<file path="src/rtl/mc_ctrl_fsm.sv">
// Multi-cycle MIPS control unit: sequences each instruction through IF/ID/EX/MEM/WB.
// Define MC_PERF_CNT_EN to add the cycle_cnt / retire_cnt performance counters.
module mc_ctrl_fsm (
    input  logic        clk,
    input  logic        resetn,
    input  logic [5:0]  opcode,
    input  logic [5:0]  funct,
    input  logic        alu_zero,
    input  logic        inst_ready,
    input  logic        mem_ready,
    output logic        inst_req,
    output logic        mem_read,
    output logic        mem_write,
    output logic        ir_write,
    output logic        pc_write,
    output logic [1:0]  pc_src,
    output logic [1:0]  alu_src_a,
    output logic [1:0]  alu_src_b,
    output logic [2:0]  alu_op,
    output logic        reg_write,
    output logic [1:0]  reg_dst,
    output logic [1:0]  mem_to_reg,
    output logic        illegal
`ifdef MC_PERF_CNT_EN
    ,
    output logic [31:0] cycle_cnt,
    output logic [31:0] retire_cnt
`endif
);

    typedef enum logic [2:0] {
        S_INIT,
        S_IF,
        S_ID,
        S_EX,
        S_MEM,
        S_WB
    } state_e;

    typedef enum logic [3:0] {
        C_ILLEGAL,
        C_R_ALU,
        C_I_ALU,
        C_LW,
        C_SW,
        C_BEQ,
        C_BNE,
        C_J,
        C_JAL,
        C_JR
    } class_e;

    localparam logic [2:0] ALU_AND  = 3'b000;
    localparam logic [2:0] ALU_OR   = 3'b001;
    localparam logic [2:0] ALU_ADD  = 3'b010;
    localparam logic [2:0] ALU_SLL  = 3'b011;
    localparam logic [2:0] ALU_SLTU = 3'b100;
    localparam logic [2:0] ALU_LUI  = 3'b101;
    localparam logic [2:0] ALU_SUB  = 3'b110;
    localparam logic [2:0] ALU_SLT  = 3'b111;

    localparam logic [1:0] SRC_A_PC    = 2'b00;
    localparam logic [1:0] SRC_A_RS    = 2'b01;
    localparam logic [1:0] SRC_A_SHAMT = 2'b10;

    localparam logic [1:0] SRC_B_RT    = 2'b00;
    localparam logic [1:0] SRC_B_FOUR  = 2'b01;
    localparam logic [1:0] SRC_B_IMM   = 2'b10;
    localparam logic [1:0] SRC_B_BOFS  = 2'b11;

    localparam logic [1:0] PC_ALU    = 2'b00;
    localparam logic [1:0] PC_ALUOUT = 2'b01;
    localparam logic [1:0] PC_JUMP   = 2'b10;
    localparam logic [1:0] PC_RS     = 2'b11;

    localparam logic [1:0] DST_RT = 2'b00;
    localparam logic [1:0] DST_RD = 2'b01;
    localparam logic [1:0] DST_RA = 2'b10;

    localparam logic [1:0] WB_ALUOUT = 2'b00;
    localparam logic [1:0] WB_MDR    = 2'b01;
    localparam logic [1:0] WB_PC     = 2'b10;

    state_e     state_q, state_d;
    logic       illegal_q, illegal_d;
    class_e     instr_class;
    logic [2:0] ex_alu_op;
    logic       is_sll;

    // IR is stable from ID through WB, so decoding straight from opcode/funct is safe.
    always_comb begin
        instr_class = C_ILLEGAL;
        ex_alu_op   = ALU_ADD;
        case (opcode)
            6'b000000: begin
                instr_class = C_R_ALU;
                case (funct)
                    6'b100001: ex_alu_op = ALU_ADD;
                    6'b100011: ex_alu_op = ALU_SUB;
                    6'b100100: ex_alu_op = ALU_AND;
                    6'b100101: ex_alu_op = ALU_OR;
                    6'b101010: ex_alu_op = ALU_SLT;
                    6'b101011: ex_alu_op = ALU_SLTU;
                    6'b000000: ex_alu_op = ALU_SLL;
                    6'b001000: instr_class = C_JR;
                    default:   instr_class = C_ILLEGAL;
                endcase
            end
            6'b001001: begin instr_class = C_I_ALU; ex_alu_op = ALU_ADD;  end
            6'b001010: begin instr_class = C_I_ALU; ex_alu_op = ALU_SLT;  end
            6'b001011: begin instr_class = C_I_ALU; ex_alu_op = ALU_SLTU; end
            6'b001111: begin instr_class = C_I_ALU; ex_alu_op = ALU_LUI;  end
            6'b100011: instr_class = C_LW;
            6'b101011: instr_class = C_SW;
            6'b000100: instr_class = C_BEQ;
            6'b000101: instr_class = C_BNE;
            6'b000010: instr_class = C_J;
            6'b000011: instr_class = C_JAL;
            default:   instr_class = C_ILLEGAL;
        endcase
    end

    assign is_sll = (opcode == 6'b000000) && (funct == 6'b000000);

    always_comb begin
        // NOTE: every output and next-state value gets a default here so no path infers a latch.
        state_d    = state_q;
        illegal_d  = illegal_q;
        inst_req   = 1'b0;
        mem_read   = 1'b0;
        mem_write  = 1'b0;
        ir_write   = 1'b0;
        pc_write   = 1'b0;
        pc_src     = PC_ALU;
        alu_src_a  = SRC_A_PC;
        alu_src_b  = SRC_B_RT;
        alu_op     = ALU_AND;
        reg_write  = 1'b0;
        reg_dst    = DST_RT;
        mem_to_reg = WB_ALUOUT;

        unique case (state_q)
            S_INIT: state_d = S_IF;

            S_IF: begin
                inst_req  = 1'b1;
                alu_src_a = SRC_A_PC;
                alu_src_b = SRC_B_FOUR;
                alu_op    = ALU_ADD;
                if (inst_ready) begin
                    ir_write = 1'b1;
                    pc_write = 1'b1;
                    pc_src   = PC_ALU;
                    state_d  = S_ID;
                end
            end

            S_ID: begin
                alu_src_a = SRC_A_PC;
                alu_src_b = SRC_B_BOFS;
                alu_op    = ALU_ADD;
                if (instr_class == C_ILLEGAL) begin
                    illegal_d = 1'b1;
                    state_d   = S_IF;
                end else begin
                    state_d = S_EX;
                end
            end

            S_EX: begin
                case (instr_class)
                    C_R_ALU: begin
                        alu_src_a = is_sll ? SRC_A_SHAMT : SRC_A_RS;
                        alu_src_b = SRC_B_RT;
                        alu_op    = ex_alu_op;
                        state_d   = S_WB;
                    end
                    C_I_ALU: begin
                        alu_src_a = SRC_A_RS;
                        alu_src_b = SRC_B_IMM;
                        alu_op    = ex_alu_op;
                        state_d   = S_WB;
                    end
                    C_LW, C_SW: begin
                        alu_src_a = SRC_A_RS;
                        alu_src_b = SRC_B_IMM;
                        alu_op    = ALU_ADD;
                        state_d   = S_MEM;
                    end
                    C_BEQ, C_BNE: begin
                        alu_src_a = SRC_A_RS;
                        alu_src_b = SRC_B_RT;
                        alu_op    = ALU_SUB;
                        pc_src    = PC_ALUOUT;
                        pc_write  = (instr_class == C_BEQ) ? alu_zero : !alu_zero;
                        state_d   = S_IF;
                    end
                    C_J: begin
                        pc_write = 1'b1;
                        pc_src   = PC_JUMP;
                        state_d  = S_IF;
                    end
                    C_JAL: begin
                        // PC was already advanced in IF, so the link value is simply PC.
                        pc_write   = 1'b1;
                        pc_src     = PC_JUMP;
                        reg_write  = 1'b1;
                        reg_dst    = DST_RA;
                        mem_to_reg = WB_PC;
                        state_d    = S_IF;
                    end
                    C_JR: begin
                        pc_write = 1'b1;
                        pc_src   = PC_RS;
                        state_d  = S_IF;
                    end
                    default: state_d = S_IF;
                endcase
            end

            S_MEM: begin
                if (instr_class == C_LW) begin
                    mem_read = 1'b1;
                    if (mem_ready) state_d = S_WB;
                end else if (instr_class == C_SW) begin
                    mem_write = 1'b1;
                    if (mem_ready) state_d = S_IF;
                end else begin
                    state_d = S_IF;
                end
            end

            S_WB: begin
                reg_write = 1'b1;
                if (instr_class == C_R_ALU) begin
                    reg_dst    = DST_RD;
                    mem_to_reg = WB_ALUOUT;
                end else if (instr_class == C_LW) begin
                    reg_dst    = DST_RT;
                    mem_to_reg = WB_MDR;
                end else begin
                    reg_dst    = DST_RT;
                    mem_to_reg = WB_ALUOUT;
                end
                state_d = S_IF;
            end

            default: state_d = S_INIT;
        endcase
    end

    // NOTE: state registers use non-blocking assignments; all of them are reset since none is a memory array.
    always_ff @(posedge clk or negedge resetn) begin
        if (!resetn) begin
            state_q   <= S_INIT;
            illegal_q <= 1'b0;
        end else begin
            state_q   <= state_d;
            illegal_q <= illegal_d;
        end
    end

    assign illegal = illegal_q;

`ifdef MC_PERF_CNT_EN
    logic [31:0] cycle_cnt_q, cycle_cnt_d;
    logic [31:0] retire_cnt_q, retire_cnt_d;
    logic        retire;

    // An instruction retires whenever control falls back into IF from a later state.
    assign retire = (state_d == S_IF) &&
                    ((state_q == S_ID) || (state_q == S_EX) ||
                     (state_q == S_MEM) || (state_q == S_WB));

    always_comb begin
        cycle_cnt_d  = cycle_cnt_q;
        retire_cnt_d = retire_cnt_q;
        if (state_q != S_INIT) cycle_cnt_d = cycle_cnt_q + 32'd1;
        if (retire)            retire_cnt_d = retire_cnt_q + 32'd1;
    end

    always_ff @(posedge clk or negedge resetn) begin
        if (!resetn) begin
            cycle_cnt_q  <= 32'd0;
            retire_cnt_q <= 32'd0;
        end else begin
            cycle_cnt_q  <= cycle_cnt_d;
            retire_cnt_q <= retire_cnt_d;
        end
    end

    assign cycle_cnt  = cycle_cnt_q;
    assign retire_cnt = retire_cnt_q;
`endif

endmodule

</file>
<file path="config.mk">
export PLATFORM = ihp-sg13g2
export DESIGN_NAME = mc_ctrl_fsm
export DESIGN_NICKNAME = d
export VERILOG_FILES = /design/src/rtl/mc_ctrl_fsm.sv
export SDC_FILE = /design/constraint.sdc
export NUM_CORES = 1
export LEC_CHECK = 0
export BUFFER_PORTS_ARGS = -buffer_cell sg13g2_buf_2
export CAP_MARGIN = 10
export CORE_AREA = 22 22 85 88
export DETAILED_ROUTE_END_ITERATION = 10
export DIE_AREA = 0 0 107 110
export HOLD_SLACK_MARGIN = 0.1
export PLACE_DENSITY = 0.59
export SLEW_MARGIN = 20
export SYNTH_ARGS = -nofsm -noshare
export SYNTH_HDL_FRONTEND = slang
export SYNTH_SLANG_ARGS = --single-unit
</file>
<file path="constraint.sdc">
create_clock -name clk -period 3.75 [get_ports clk]
set_input_delay 0.75 -clock clk [delete_from_list [all_inputs] [get_ports clk]]
set_output_delay 0.75 -clock clk [all_outputs]
set_load 0.02 [all_outputs]
</file>
==> key figures, run 1 <==
Outcome
  • Status: complete, no violations

Finish
  • Final Cell Area: 0.001637 mm²
  • Post-route non-filler standard cell count: 159
  • Commonest non-fill, non-tap cell in the layout: buf_2
  • Register Area: around 200 µm²
  • Final net count: about 180
  • Area Overhead vs Synth: 21.07%
  • Multi-input gate area: roughly 1000 µm²
  • Share of post-route cells with drive strength above 1: 27.04%
  • ANT cells: 0
  • Fillers: roughly 280
  • Commonest non-fill, non-tap cells in the layout: buf_2 (39), nor2_1 (17), nand2_1 (9), nand2b_1 (9), inv_1 (9)
  • Finished Core Util: 40.50%

Job
  • Max_cap viols: 0

Global routing
  • Initial antenna violation count: 0
  • All-layer global routing usage: 4.376%
  • Vias in the first global route: around 920
  • Largest net degree at the start of global routing: 9
  • Grt ovf: 0
  • First-pass GRT wire length: 5760 µm

Power
  • Internal: 0.1110 mW
  • Sw Share: a little over a third
  • Static leakage: 153.2 nW
  • Worst VDD drop: 0.3669 mV
  • Clock network power share: 15.4%
  • Comb power frac: 45.8%
  • Net Switching: 0.05961 mW
  • Pwr Density: 104.3 mW/mm²
  • Flop pwr share: 38.8%

Setup path
  • Crit path capture type: primary output
  • R2r setup slk: around 2.8 ns
  • CP max stage cell: nand3_1
  • Top cell by count, worst path: buf_2
  • Worst path cell trace: buf_2 -> nor2b_1 -> nand3_1 -> nor3_1 -> a221oi_1 -> o21ai_1 -> a21o_1 -> buf_2
  • Startpoint types: input port
  • Crit-path max cell delay: 0.25 ns
  • Setup Crit Path Kind: in2out
  • Worst EP arrival: between 1.5 and 2 ns
  • Worst-case reg-to-reg path depth: 5
  • Largest delay contributor family on the critical path: simple AND/OR/NAND/NOR gates
  • CP Max Fanout: 7
  • WP data required: about 3 ns
  • Worst Path Buf+Inv: 2
  • Worst path depth: 8

Route
  • Routed WL: 3744 µm
  • First-pass DRT Iterations: 4
  • DR iter-0 viols: 66
  • DRC: 0
  • Routed WL per cell: 23.55 µm
  • Routed vias: 935
  • Vias per cell: 5.881
  • DRT antenna net count: 0

Placement
  • Inst Count DP: 156
  • Post-placement cell area: 0.001609 mm²
  • Placed wire-length estimate: roughly 3200 µm
  • Routability cong.: 0.5213
  • I/O Buffers: 36
  • Post-Place Worst Slack: 1.159 ns

Die
  • Die area: 0.01177 mm²
  • Starting Density: 33.45%
  • Io pins: 37
  • Die height: 110 µm
  • # rows: 17
  • Core ar.: a little over 0.004 mm²
  • Tapcell Cnt: 0
  • Chip Width: around 110 µm

STA
  • Max-fanout violation count: 0
  • Setup WS post-layout: 1.158 ns
  • Final Critical Period: 2.592 ns
  • Fin. Hold Viols: 0
  • Final setup violation count: 0
  • Total negative slack: 0 ns
  • Final Skew: around 0.0026 ns
  • Final Max Slew Viols: 0
  • RSZ-0062 raised after global routing: no
  • Slew @ Worst Pin: 0.3037 ns
  • Max transition margin: ~88%
  • Tcrit/Tclk final: 69.13%
  • Fmax: between 300 and 400 MHz

Clock tree
  • Clock latency on the worst-skew pair: 0.14 ns
  • Reg clk slew, reported paths: 0.03 ns
  • Cts bufs inserted: 3
  • CTS tree: done
  • CTS Buffer Depth: 2
  • Post_cts resized: 0
  • Clock root cell: buf_2
  • Hold_buf cts: 0
  • H-tree depth: 1
  • Post-CTS setup buffer count: 0
  • Clk sink count: 4

Synthesis
  • Post-Synthesis Cells: 120
  • Sequential-to-total area share from yosys stat: 14.50%
  • Ys Warns: 1
  • FF+latch count, synth: 4
  • Syn Area/Cell: ~11 µm²
  • Netlist cell types: 30
  • Syn Nets: ~140
  • Netlist Area Pre-Place: 0.001352 mm²

Hold path
  • Worst hold stages: 1
  • Worst Hold Class: reg2reg
[power by group through the flow]
| stage | Combinational [mW] | Clock, mW | Sequential, mW |
|---|---|---|---|
| 5_1_grt | 0.0861 | 0.0277 | 0.0668 |
| 3_5_place_dp | 0.0777 | 0 | 0.0666 |
| 4_1_cts | 0.0785 | 0.0264 | 0.0663 |
| 2_1_floorplan | 0.0468 | 0 | 0.0683 |
| 3_3_place_gp | 0.0773 | 0 | 0.0668 |
| 6_report | 0.0782 | 0.0264 | 0.0662 |
[path summary, 6_finish.rpt]
path	endpoint	from
worst max-delay path	alu_op[1]	opcode[0]
worst min-delay path	illegal	illegal
worst max register to register	state_q[2]	state_q[0]
worst min register to register	illegal	illegal
max in group asynchronous	state_q[0]	resetn
min in group asynchronous	illegal	resetn
[logic make-up after synthesis]
| logic type | synth area share [%] |
|---|---|
| flip-flops | 14.50 |
| AND/OR/NAND/NOR | 48.86 |
| multiplexers | 1.342 |
| XOR/XNOR | 2.148 |
| buffers and inverters | 12.48 |
| AO/OA/AOI/OAI | 20.66 |
[area by class of cell]
cell class              instances  share of cell area, %
repair buffers                 43                  23.06
flip-flops and latches          4                  11.97
inverters                       9                  2.993
clock buffers                   3                  1.663
multi-input cells             100                  60.31
[registers in the layout (all words and copies together), names as in the netlist]
name and cells:
state_q 3, illegal 1
[synth_stat cells]
cell,count,share of area [%]
a21o_1,4,3.8
nand3_1,5,3.4
and2_2,1,0.81
a22oi_1,4,3.2
nor4_2,1,1.6
or4_1,1,1.1
nor3_2,1,1.2
nor4_1,5,4.0
buf_1,3,1.6
o21ai_1,6,4.0
nand3b_1,3,2.8
nor3_1,5,3.4
xor2_1,2,2.1
nor2_1,17,9.1
buf_4,2,2.1
and2_1,3,2.0
or2_1,3,2.0
nand2b_2,1,1.1
nand2_1,9,4.8
and4_1,1,1.1
buf_16,1,3.4
nand2b_1,9,6.0
inv_1,9,3.6
buf_8,1,1.7
nand4_1,3,2.4
a21oi_1,8,5.4
mux2_1,1,1.3
dfrbpq_1,4,14
a221oi_1,4,4.3
nor2b_1,3,2.0
[per-layer routing]
layer   GRT usage, %  wire length (µm)  part of all wire (%)
Metal5             0                 0                     0
Metal3         6.210              1598                    43
Metal4       0.08170                87                   2.3
Metal2         11.85              2059                    55
[worst reg2reg max path: cells and delay by family, from the launching register on]
family | cells | stage delay, ns
AO/OA/AOI/OAI | 2 | 0.22
buffers and inverters | 1 | 0.14
flip-flops | 1 | 0.18
AND/OR/NAND/NOR | 2 | 0.29
[stage by stage]
stage                     power (mW)  hold WS [ns]
final                         0.1708        0.2899
after CTS                     0.1712        0.2922
after global placement        0.1440        0.2716
after detailed placement      0.1443        0.2756
after floorplan               0.1151        0.3129
after global routing          0.1806        0.3071
(Power assumes the default switching activity.)
==> run 2: changes to the inputs <==
--- a/config.mk
+++ b/config.mk
@@ -11,7 +11,7 @@
 export DETAILED_ROUTE_END_ITERATION = 10
 export DIE_AREA = 0 0 107 110
 export HOLD_SLACK_MARGIN = 0.1
-export PLACE_DENSITY = 0.59
+export PLACE_DENSITY = 0.61
 export SLEW_MARGIN = 20
 export SYNTH_ARGS = -nofsm -noshare
 export SYNTH_HDL_FRONTEND = slang
==> constraint.sdc (replaced) <==
create_clock -name clk -period 2.3 [get_ports clk]
set_input_delay 0.46 -clock clk [delete_from_list [all_inputs] [get_ports clk]]
set_output_delay 0.46 -clock clk [all_outputs]
set_load 0.02 [all_outputs]
==> run 2 against run 1 <==
Against the previous run:
- wire length fell by 0.67%
- combinational power rose by 61%
- power rose by 62%
- setup slack got worse by 0.87 ns
- non-clock buffer count did not move
- critical path depth did not move
- first-iteration DRC count rose by 17%
- utilization did not move
- cell area did not move
- sequential share of layout area did not move
- critical path type unchanged
- largest cell class unchanged
==> key figures, run 2 (synthesis gave the netlist of run 1 again) <==
Outcome
  • Status: complete, no violations

STA
  • Tcrit/Tclk final: between 80 and 90%
  • RSZ-0062 raised after global routing: no
  • Slew @ Worst Pin: 0.2860 ns (-0.01772 ns)
  • Final Skew: 0.0007739 ns (-0.001783 ns)
  • Final Critical Period: between 2 and 2.5 ns
  • Final Max Slew Viols: 0 (unchanged)
  • Final setup violation count: 0 (unchanged)
  • Max transition margin: 88.60% (+0.71 points)
  • Max-fanout violation count: 0 (unchanged)
  • Fin. Hold Viols: 0 (unchanged)
  • Total negative slack: 0 ns (unchanged)
  • Fmax: 495.8 MHz

Clock tree
  • Clock latency on the worst-skew pair: 0.13 ns (about the same)
  • Reg clk slew, reported paths: 0.03 ns (about the same)
  • Clock root cell: buf_2
  • Cts bufs inserted: 3 (unchanged)
  • CTS Buffer Depth: 2 (unchanged)
  • Hold_buf cts: 0 (unchanged)
  • CTS tree: done
  • Post-CTS setup buffer count: 0 (unchanged)
  • Post_cts resized: 0 (unchanged)
  • H-tree depth: 1 (unchanged)
  • Clk sink count: 4 (unchanged)

Power
  • Static leakage: 152.4 nW (-0.52%)
  • Total Power: 0.2768 mW (+62%)
  • Clock network power share: 15.4% (about the same)
  • Pwr Density: 169.2 mW/mm² (+62%)
  • Sw Share: 34.57% (-0.34 points)
  • Flop pwr share: 39.0% (+0.2 points)
  • Comb power frac: 45.6% (-0.2 points)
  • Net Switching: 0.09571 mW (+61%)
  • Worst VDD drop: 0.4852 mV (+32%)
  • Internal: 0.1810 mW (+63%)

Route
  • First-pass DRT Iterations: 4 (unchanged)
  • DRT antenna net count: 0 (unchanged)
  • DRC: 0 (unchanged)
  • Vias per cell: 5.836 (-0.75%)
  • Routed WL: 3719 µm (-0.67%)
  • DR iter-0 viols: 77 (+17%)
  • Routed vias: 928 (-0.75%)
  • Routed WL per cell: 23.39 µm (-0.67%)

Hold path
  • Hold Startpoint: illegal
  • Worst Hold Class: reg2reg
  • Worst hold stages: 1 (unchanged)
  • Hold Path Sink: illegal

Global routing
  • Metal3 Usage GRT: 6.656% (+0.45 points)
  • Initial antenna violation count: 0 (unchanged)
  • Gr busiest metal: Metal2
  • All-layer global routing usage: 4.448% (+0.072 points)
  • Metal4 Use GR: 0% (-0.082 points)
  • Largest net degree at the start of global routing: 9 (unchanged)
  • Grt ovf: 0 (unchanged)
  • Metal2 usage: 11.68% (-0.16 points)
  • First-pass GRT wire length: 5846 µm (+1.5%)
  • Vias in the first global route: 929 (+0.65%)

Die
  • Core ar.: 0.004041 mm² (unchanged)
  • Io pins: 37 (unchanged)
  • # rows: 17 (unchanged)
  • Die height: 110 µm (unchanged)
  • Starting Density: 33.45% (unchanged)
  • Chip Width: 107 µm (unchanged)
  • Tapcell Cnt: 0 (unchanged)
  • Die area: 0.01177 mm² (unchanged)

Setup path
  • R2r setup slk: 1.37 ns (-1.43 ns)
  • Startpoint types: input port
  • Crit-path max cell delay: 0.26 ns (about the same)
  • Worst-case reg-to-reg path depth: 5 (unchanged)
  • CP max stage cell: nand3_1
  • Reg-to-reg critical path endpoint: state_q[2]
  • CP Max Fanout: 7 (unchanged)
  • Crit path capture type: primary output
  • Worst EP arrival: 1.56 ns (-0.28 ns)
  • CP startpoint: opcode[0]
  • Worst path cell trace: buf_2 -> nor2b_1 -> nand3_1 -> nor3_1 -> a221oi_1 -> o21ai_1 -> a21o_1 -> buf_2
  • WP data required: 1.84 ns (-1.16 ns)
  • Setup Crit Path Kind: in2out
  • Top cell by count, worst path: buf_2
  • FF-to-FF Start: state_q[0]

Finish
  • ANT cells: 0 (unchanged)
  • Biggest register: state_q
  • Share of post-route cells with drive strength above 1: 27.04% (unchanged)
  • Area Overhead vs Synth: 21.07% (unchanged)
  • Commonest non-fill, non-tap cell in the layout: buf_2
  • Final net count: 178 (unchanged)
  • Fillers: 287 (+1.1%)
  • Number of flip-flops in the largest register: 3 (unchanged)
  • Commonest non-fill, non-tap cells in the layout: buf_2 (39), nor2_1 (17), nand2_1 (9), nand2b_1 (9), inv_1 (9)

Job
  • Max_cap viols: 0 (unchanged)

Placement
  • I/O Buffers: 36 (unchanged)
  • Routability cong.: 0.5151 (-1.2%)
  • Placed wire-length estimate: 3190 µm (-0.15%)
==> run 2: cell counts in the layout (fill, tap and decap cells not counted) <==
No cell type changed its count.
==> run 2: final cells by class <==
cell class | instances | area [µm²] | area share, %
clock buffer | 3 | 27.22 | 1.663
timing repair buffer | 43 | 377.4 | 23.06
multi-input combinational | 100 | 987.0 | 60.31
inverter | 9 | 48.99 | 2.993
sequential | 4 | 196.0 | 11.97
==> run 2: power by group through the flow <==
stage / clock network [mW] / logic [mW] / registers [mW]
2_1_floorplan: 0 / 0.0762 / 0.111
3_3_place_gp: 0 / 0.125 / 0.109
3_5_place_dp: 0 / 0.126 / 0.109
4_1_cts: 0.0432 / 0.127 / 0.108
5_1_grt: 0.0465 / 0.140 / 0.109
6_report: 0.0426 / 0.126 / 0.108
==> run 2: critical path, delay by kind of cell <==
kind	cells	cell delay, ns
AND/OR/NAND/NOR	3	0.55
buffers and inverters	2	0.16
AO/OA/AOI/OAI	3	0.39
==> run 2: worst max path at each step <==
| stage | to | slack, ns | cells past startpoint |
|---|---|---|---|
| after floorplan | reg_dst[0] | 0.54 | 7 |
| after global placement | alu_op[1] | 0.30 | 8 |
| after detailed placement | alu_op[1] | 0.29 | 8 |
| after CTS | alu_op[1] | 0.28 | 8 |
| after global routing | alu_src_a[0] | 0.15 | 8 |
| final | alu_op[1] | 0.28 | 8 |
==> run 2: metal layers <==
layer   vias to the layer above  wire [µm]
Metal1                      502          -
Metal2                      413       1997
Metal3                       13       1665
Metal4                        0         56
Metal5                        -          0
==> run 2: through the flow <==
stage	hold WS, ns	util (%)	cell area, µm²	std cells	worst slack, ns
CTS	0.2833	40.50	1637	159	0.2831
finish	0.2788	40.50	1637	159	0.2831
floorplan	0.3129	-	1352	120	0.5397
global route	0.3059	40.50	1637	159	0.1517
global placement	0.2714	39.83	1609	156	0.3037
detailed placement	0.2748	39.83	1609	156	0.2928
==> run 3: changes to the inputs <==
--- a/config.mk
+++ b/config.mk
@@ -5,13 +5,14 @@
 export SDC_FILE = /design/constraint.sdc
 export NUM_CORES = 1
 export LEC_CHECK = 0
+export ABC_AREA = 1
 export BUFFER_PORTS_ARGS = -buffer_cell sg13g2_buf_2
 export CAP_MARGIN = 10
 export CORE_AREA = 22 22 85 88
 export DETAILED_ROUTE_END_ITERATION = 10
 export DIE_AREA = 0 0 107 110
 export HOLD_SLACK_MARGIN = 0.1
-export PLACE_DENSITY = 0.61
+export PLACE_DENSITY = 0.6
 export SLEW_MARGIN = 20
 export SYNTH_ARGS = -nofsm -noshare
 export SYNTH_HDL_FRONTEND = slang
==> run 3 against run 2 <==
Against the previous run:
- first-iteration DRC count down 47%
- via count up 2.4%
- wire length down 4.4%
- die area unchanged
- utilization up 0.72 points
- critical path type unchanged
- combinational power up 82%
- area after synthesis down 3.0%
- global-route usage down 0.12 points
- register-to-register slack worse by 0.18 ns
- sequential power up 24%
- flip-flop and latch count unchanged
- clock-buffer cell count unchanged
==> key figures, run 3 <==
Outcome
  • Status: complete, no violations

Finish
  • Commonest non-fill, non-tap cells in the layout: buf_2 (39), inv_1 (28), nor2_1 (25)
  • Area Overhead vs Synth: 26.97%
  • Number of flip-flops in the largest register: 3 (unchanged)
  • Biggest register: state_q
  • Final net count: 199 (+12%)
  • Post-route non-filler standard cell count: 180 (+13%)
  • Commonest non-fill, non-tap cell in the layout: buf_2
  • Share of post-route cells with drive strength above 1: 27.78% (+0.73 points)
  • ANT cells: 0 (unchanged)

Die
  • Io pins: 37 (unchanged)
  • # rows: 17 (unchanged)
  • Core ar.: 0.004041 mm² (unchanged)
  • Die area: 0.01177 mm² (unchanged)
  • Tapcell Cnt: 0 (unchanged)
  • Starting Density: 32.47% (-0.99 points)
  • Chip Width: 107 µm (unchanged)
  • Die height: 110 µm (unchanged)

Global routing
  • First-pass GRT wire length: 5709 µm (-2.3%)
  • Vias in the first global route: 977 (+5.2%)
  • Initial antenna violation count: 0 (unchanged)
  • All-layer global routing usage: 4.331% (-0.12 points)
  • Grt ovf: 0 (unchanged)
  • Largest net degree at the start of global routing: 8 (-1)

Clock tree
  • Clock latency on the worst-skew pair: 0.14 ns (about the same)
  • Reg clk slew, reported paths: 0.03 ns (about the same)
  • Clock root cell: buf_2
  • CTS Buffer Depth: 2 (unchanged)
  • CTS tree: done
  • H-tree depth: 1 (unchanged)
  • Hold_buf cts: 0 (unchanged)
  • Post_cts resized: 0 (unchanged)
  • Clk sink count: 4 (unchanged)
  • Cts bufs inserted: 3 (unchanged)
  • Post-CTS setup buffer count: 0 (unchanged)

STA
  • Setup WS post-layout: 0.3698 ns (+0.08671 ns)
  • Max transition margin: 89.69% (+1.1 points)
  • Slew @ Worst Pin: 0.2585 ns (-0.02741 ns)
  • Hold WS: 0.2787 ns (-0.00003700 ns)
  • Final Skew: 0.003519 ns (+0.002745 ns)
  • Fmax: 518.1 MHz (+4.5%)
  • Final setup violation count: 0 (unchanged)
  • Final Critical Period: 1.930 ns (-0.08671 ns)
  • Tcrit/Tclk final: 83.92% (-3.8 points)
  • Total negative slack: 0 ns (unchanged)
  • Final Max Slew Viols: 0 (unchanged)
  • RSZ-0062 raised after global routing: no
  • Fin. Hold Viols: 0 (unchanged)
  • Max-fanout violation count: 0 (unchanged)

Synthesis
  • Netlist Area Pre-Place: 0.001312 mm² (-3.0%)
  • Top cells by count, synth: inv_1 (28), nor2_1 (25), nand2_1 (23)
  • Ys Warns: 1 (unchanged)
  • Netlist cell types: 21 (-30%)
  • Ys flop type: dfrbpq_1
  • Top cell type's share of synthesized area: 14.94% (+0.44 points)
  • Post-Synthesis Cells: 141 (+18%)
  • Leading post-synthesis cells by cell area: dfrbpq_1 (15%), nor2_1 (14%), nand2_1 (13%)
  • Syn Nets: 158 (+15%)
  • Sequential-to-total area share from yosys stat: 14.94% (+0.44 points)
  • Syn Area/Cell: 9.304 µm² (-17%)
  • Most common cell in the netlist: inv_1
  • FF+latch count, synth: 4 (unchanged)
  • Cell taking the most area after synthesis: dfrbpq_1

Setup path
  • Setup Crit Path Kind: in2out
  • Crit-path max cell delay: 0.22 ns (-0.04 ns)
  • Worst EP arrival: 1.47 ns (-0.09 ns)
  • Crit path capture type: primary output
  • CP max stage cell: nor4_2
  • Startpoint types: input port
  • Top cell by count, worst path: nand2_2
  • R2r setup slk: 1.19 ns (-0.18 ns)
  • Worst Path Buf+Inv: 2 (unchanged)
  • CP Max Fanout: 6 (-1)
  • WP data required: 1.84 ns (about the same)
  • Worst path cell trace: buf_2 -> nor2_2 -> nand2_2 -> nor4_2 -> nand3_1 -> nand2_2 -> nor2_2 -> nand2_2 -> nand2_2 -> nand2_2 -> nand2_2 -> buf_2
  • Largest delay contributor family on the critical path: simple AND/OR/NAND/NOR gates

Route
  • Routed WL: 3555 µm (-4.4%)
  • Vias per cell: 5.278 (-9.6%)
  • Metal2 WL: 2113 µm (+5.8%)
  • Metal4 wire len: 24 µm (-57%)
  • Routed vias: 950 (+2.4%)
  • DRT antenna net count: 0 (unchanged)
  • DRC: 0 (unchanged)
  • WL Metal3: 1416 µm (-15%)
  • Routed WL per cell: 19.75 µm (-16%)
  • First-pass DRT Iterations: 4 (unchanged)
  • DR iter-0 viols: 41 (-47%)

Power
  • Worst VDD drop: 0.7780 mV (+60%)
  • Static leakage: 155.3 nW (+1.9%)
  • Pwr Density: 244.2 mW/mm² (+44%)

Job
  • Max_cap viols: 0 (unchanged)

Placement
  • Placed wire-length estimate: 3125 µm (-2.1%)
  • I/O Buffers: 36 (unchanged)
  • Routability cong.: 0.5035 (-2.3%)
  • Post-Place Worst Slack: 0.3761 ns (+0.08329 ns)
  • Inst Count DP: 177 (+13%)

Hold path
  • Worst Hold Class: reg2reg
run 3: cell types whose count changed after synthesis, sizes merged, moves of 5 or more:
cell / change
inv: +20
nand2: +20
nor2: +10
nand2b: -8
buf: -6
nand3: +6
nor3: +6
nor4: -5
run 3: path summary, 6_finish.rpt:
kind | cells after the start | startpoint | end
min reg2reg | 2 | illegal | illegal
max | 12 | opcode[5] | alu_op[1]
min | 2 | illegal | illegal
min in group asynchronous | 1 | resetn | state_q[0]
max reg2reg | 6 | state_q[0] | state_q[2]
max in group asynchronous | 1 | resetn | state_q[2]
run 3: tightest hold or removal path: cells and delay by family (launching register included):
family | cells | cell delay [ns]
DFF | 1 | 0.17
AOI/OAI and AO/OA | 1 | 0.04
buffers and inverters | 1 | 0.03
run 3: cells by family after synthesis:
| group | share of synthesized area, % |
|---|---|
| buffers and inverters | 13.55 |
| xor gates and xnor gates | 1.107 |
| DFF | 14.94 |
| and+or+nand+nor | 61.00 |
| AOI/OAI and AO/OA | 9.405 |
run 3: layer usage:
layer   GRT usage, %  vias to the layer above  share of wire, %
Metal1             -                      525                 -
Metal2         12.30                      416                59
Metal3         5.764                        9                40
Metal4             0                        0              0.68
Metal5             0                        -                 0
run 3: final cells by class:
cell class / instances / area, µm²
inverter: 29 / 170.6
clock buffer: 3 / 27.22
timing repair buffer: 37 / 333.9
fill: 279 / 2375
multi-input combinational: 107 / 938.0
sequential: 4 / 196.0
run 3: metrics by stage:
stage / utilization [%] / cell area, µm² / total power [mW]
after global placement: 40.55 / 1638 / 0.3622
after floorplan: - / 1312 / 0.2764
after CTS: 41.22 / 1666 / 0.4084
after global routing: 41.22 / 1666 / 0.4366
after detailed placement: 40.55 / 1638 / 0.3635
final: 41.22 / 1666 / 0.4068
run 3: report_power, final:
part,total [mW],internal [mW],switching [mW]
Combinational,0.229,0.0828,0.146
Sequential,0.134,0.122,0.0127
Clock,0.0437,0.0254,0.0182
Total,0.407,0.230,0.177
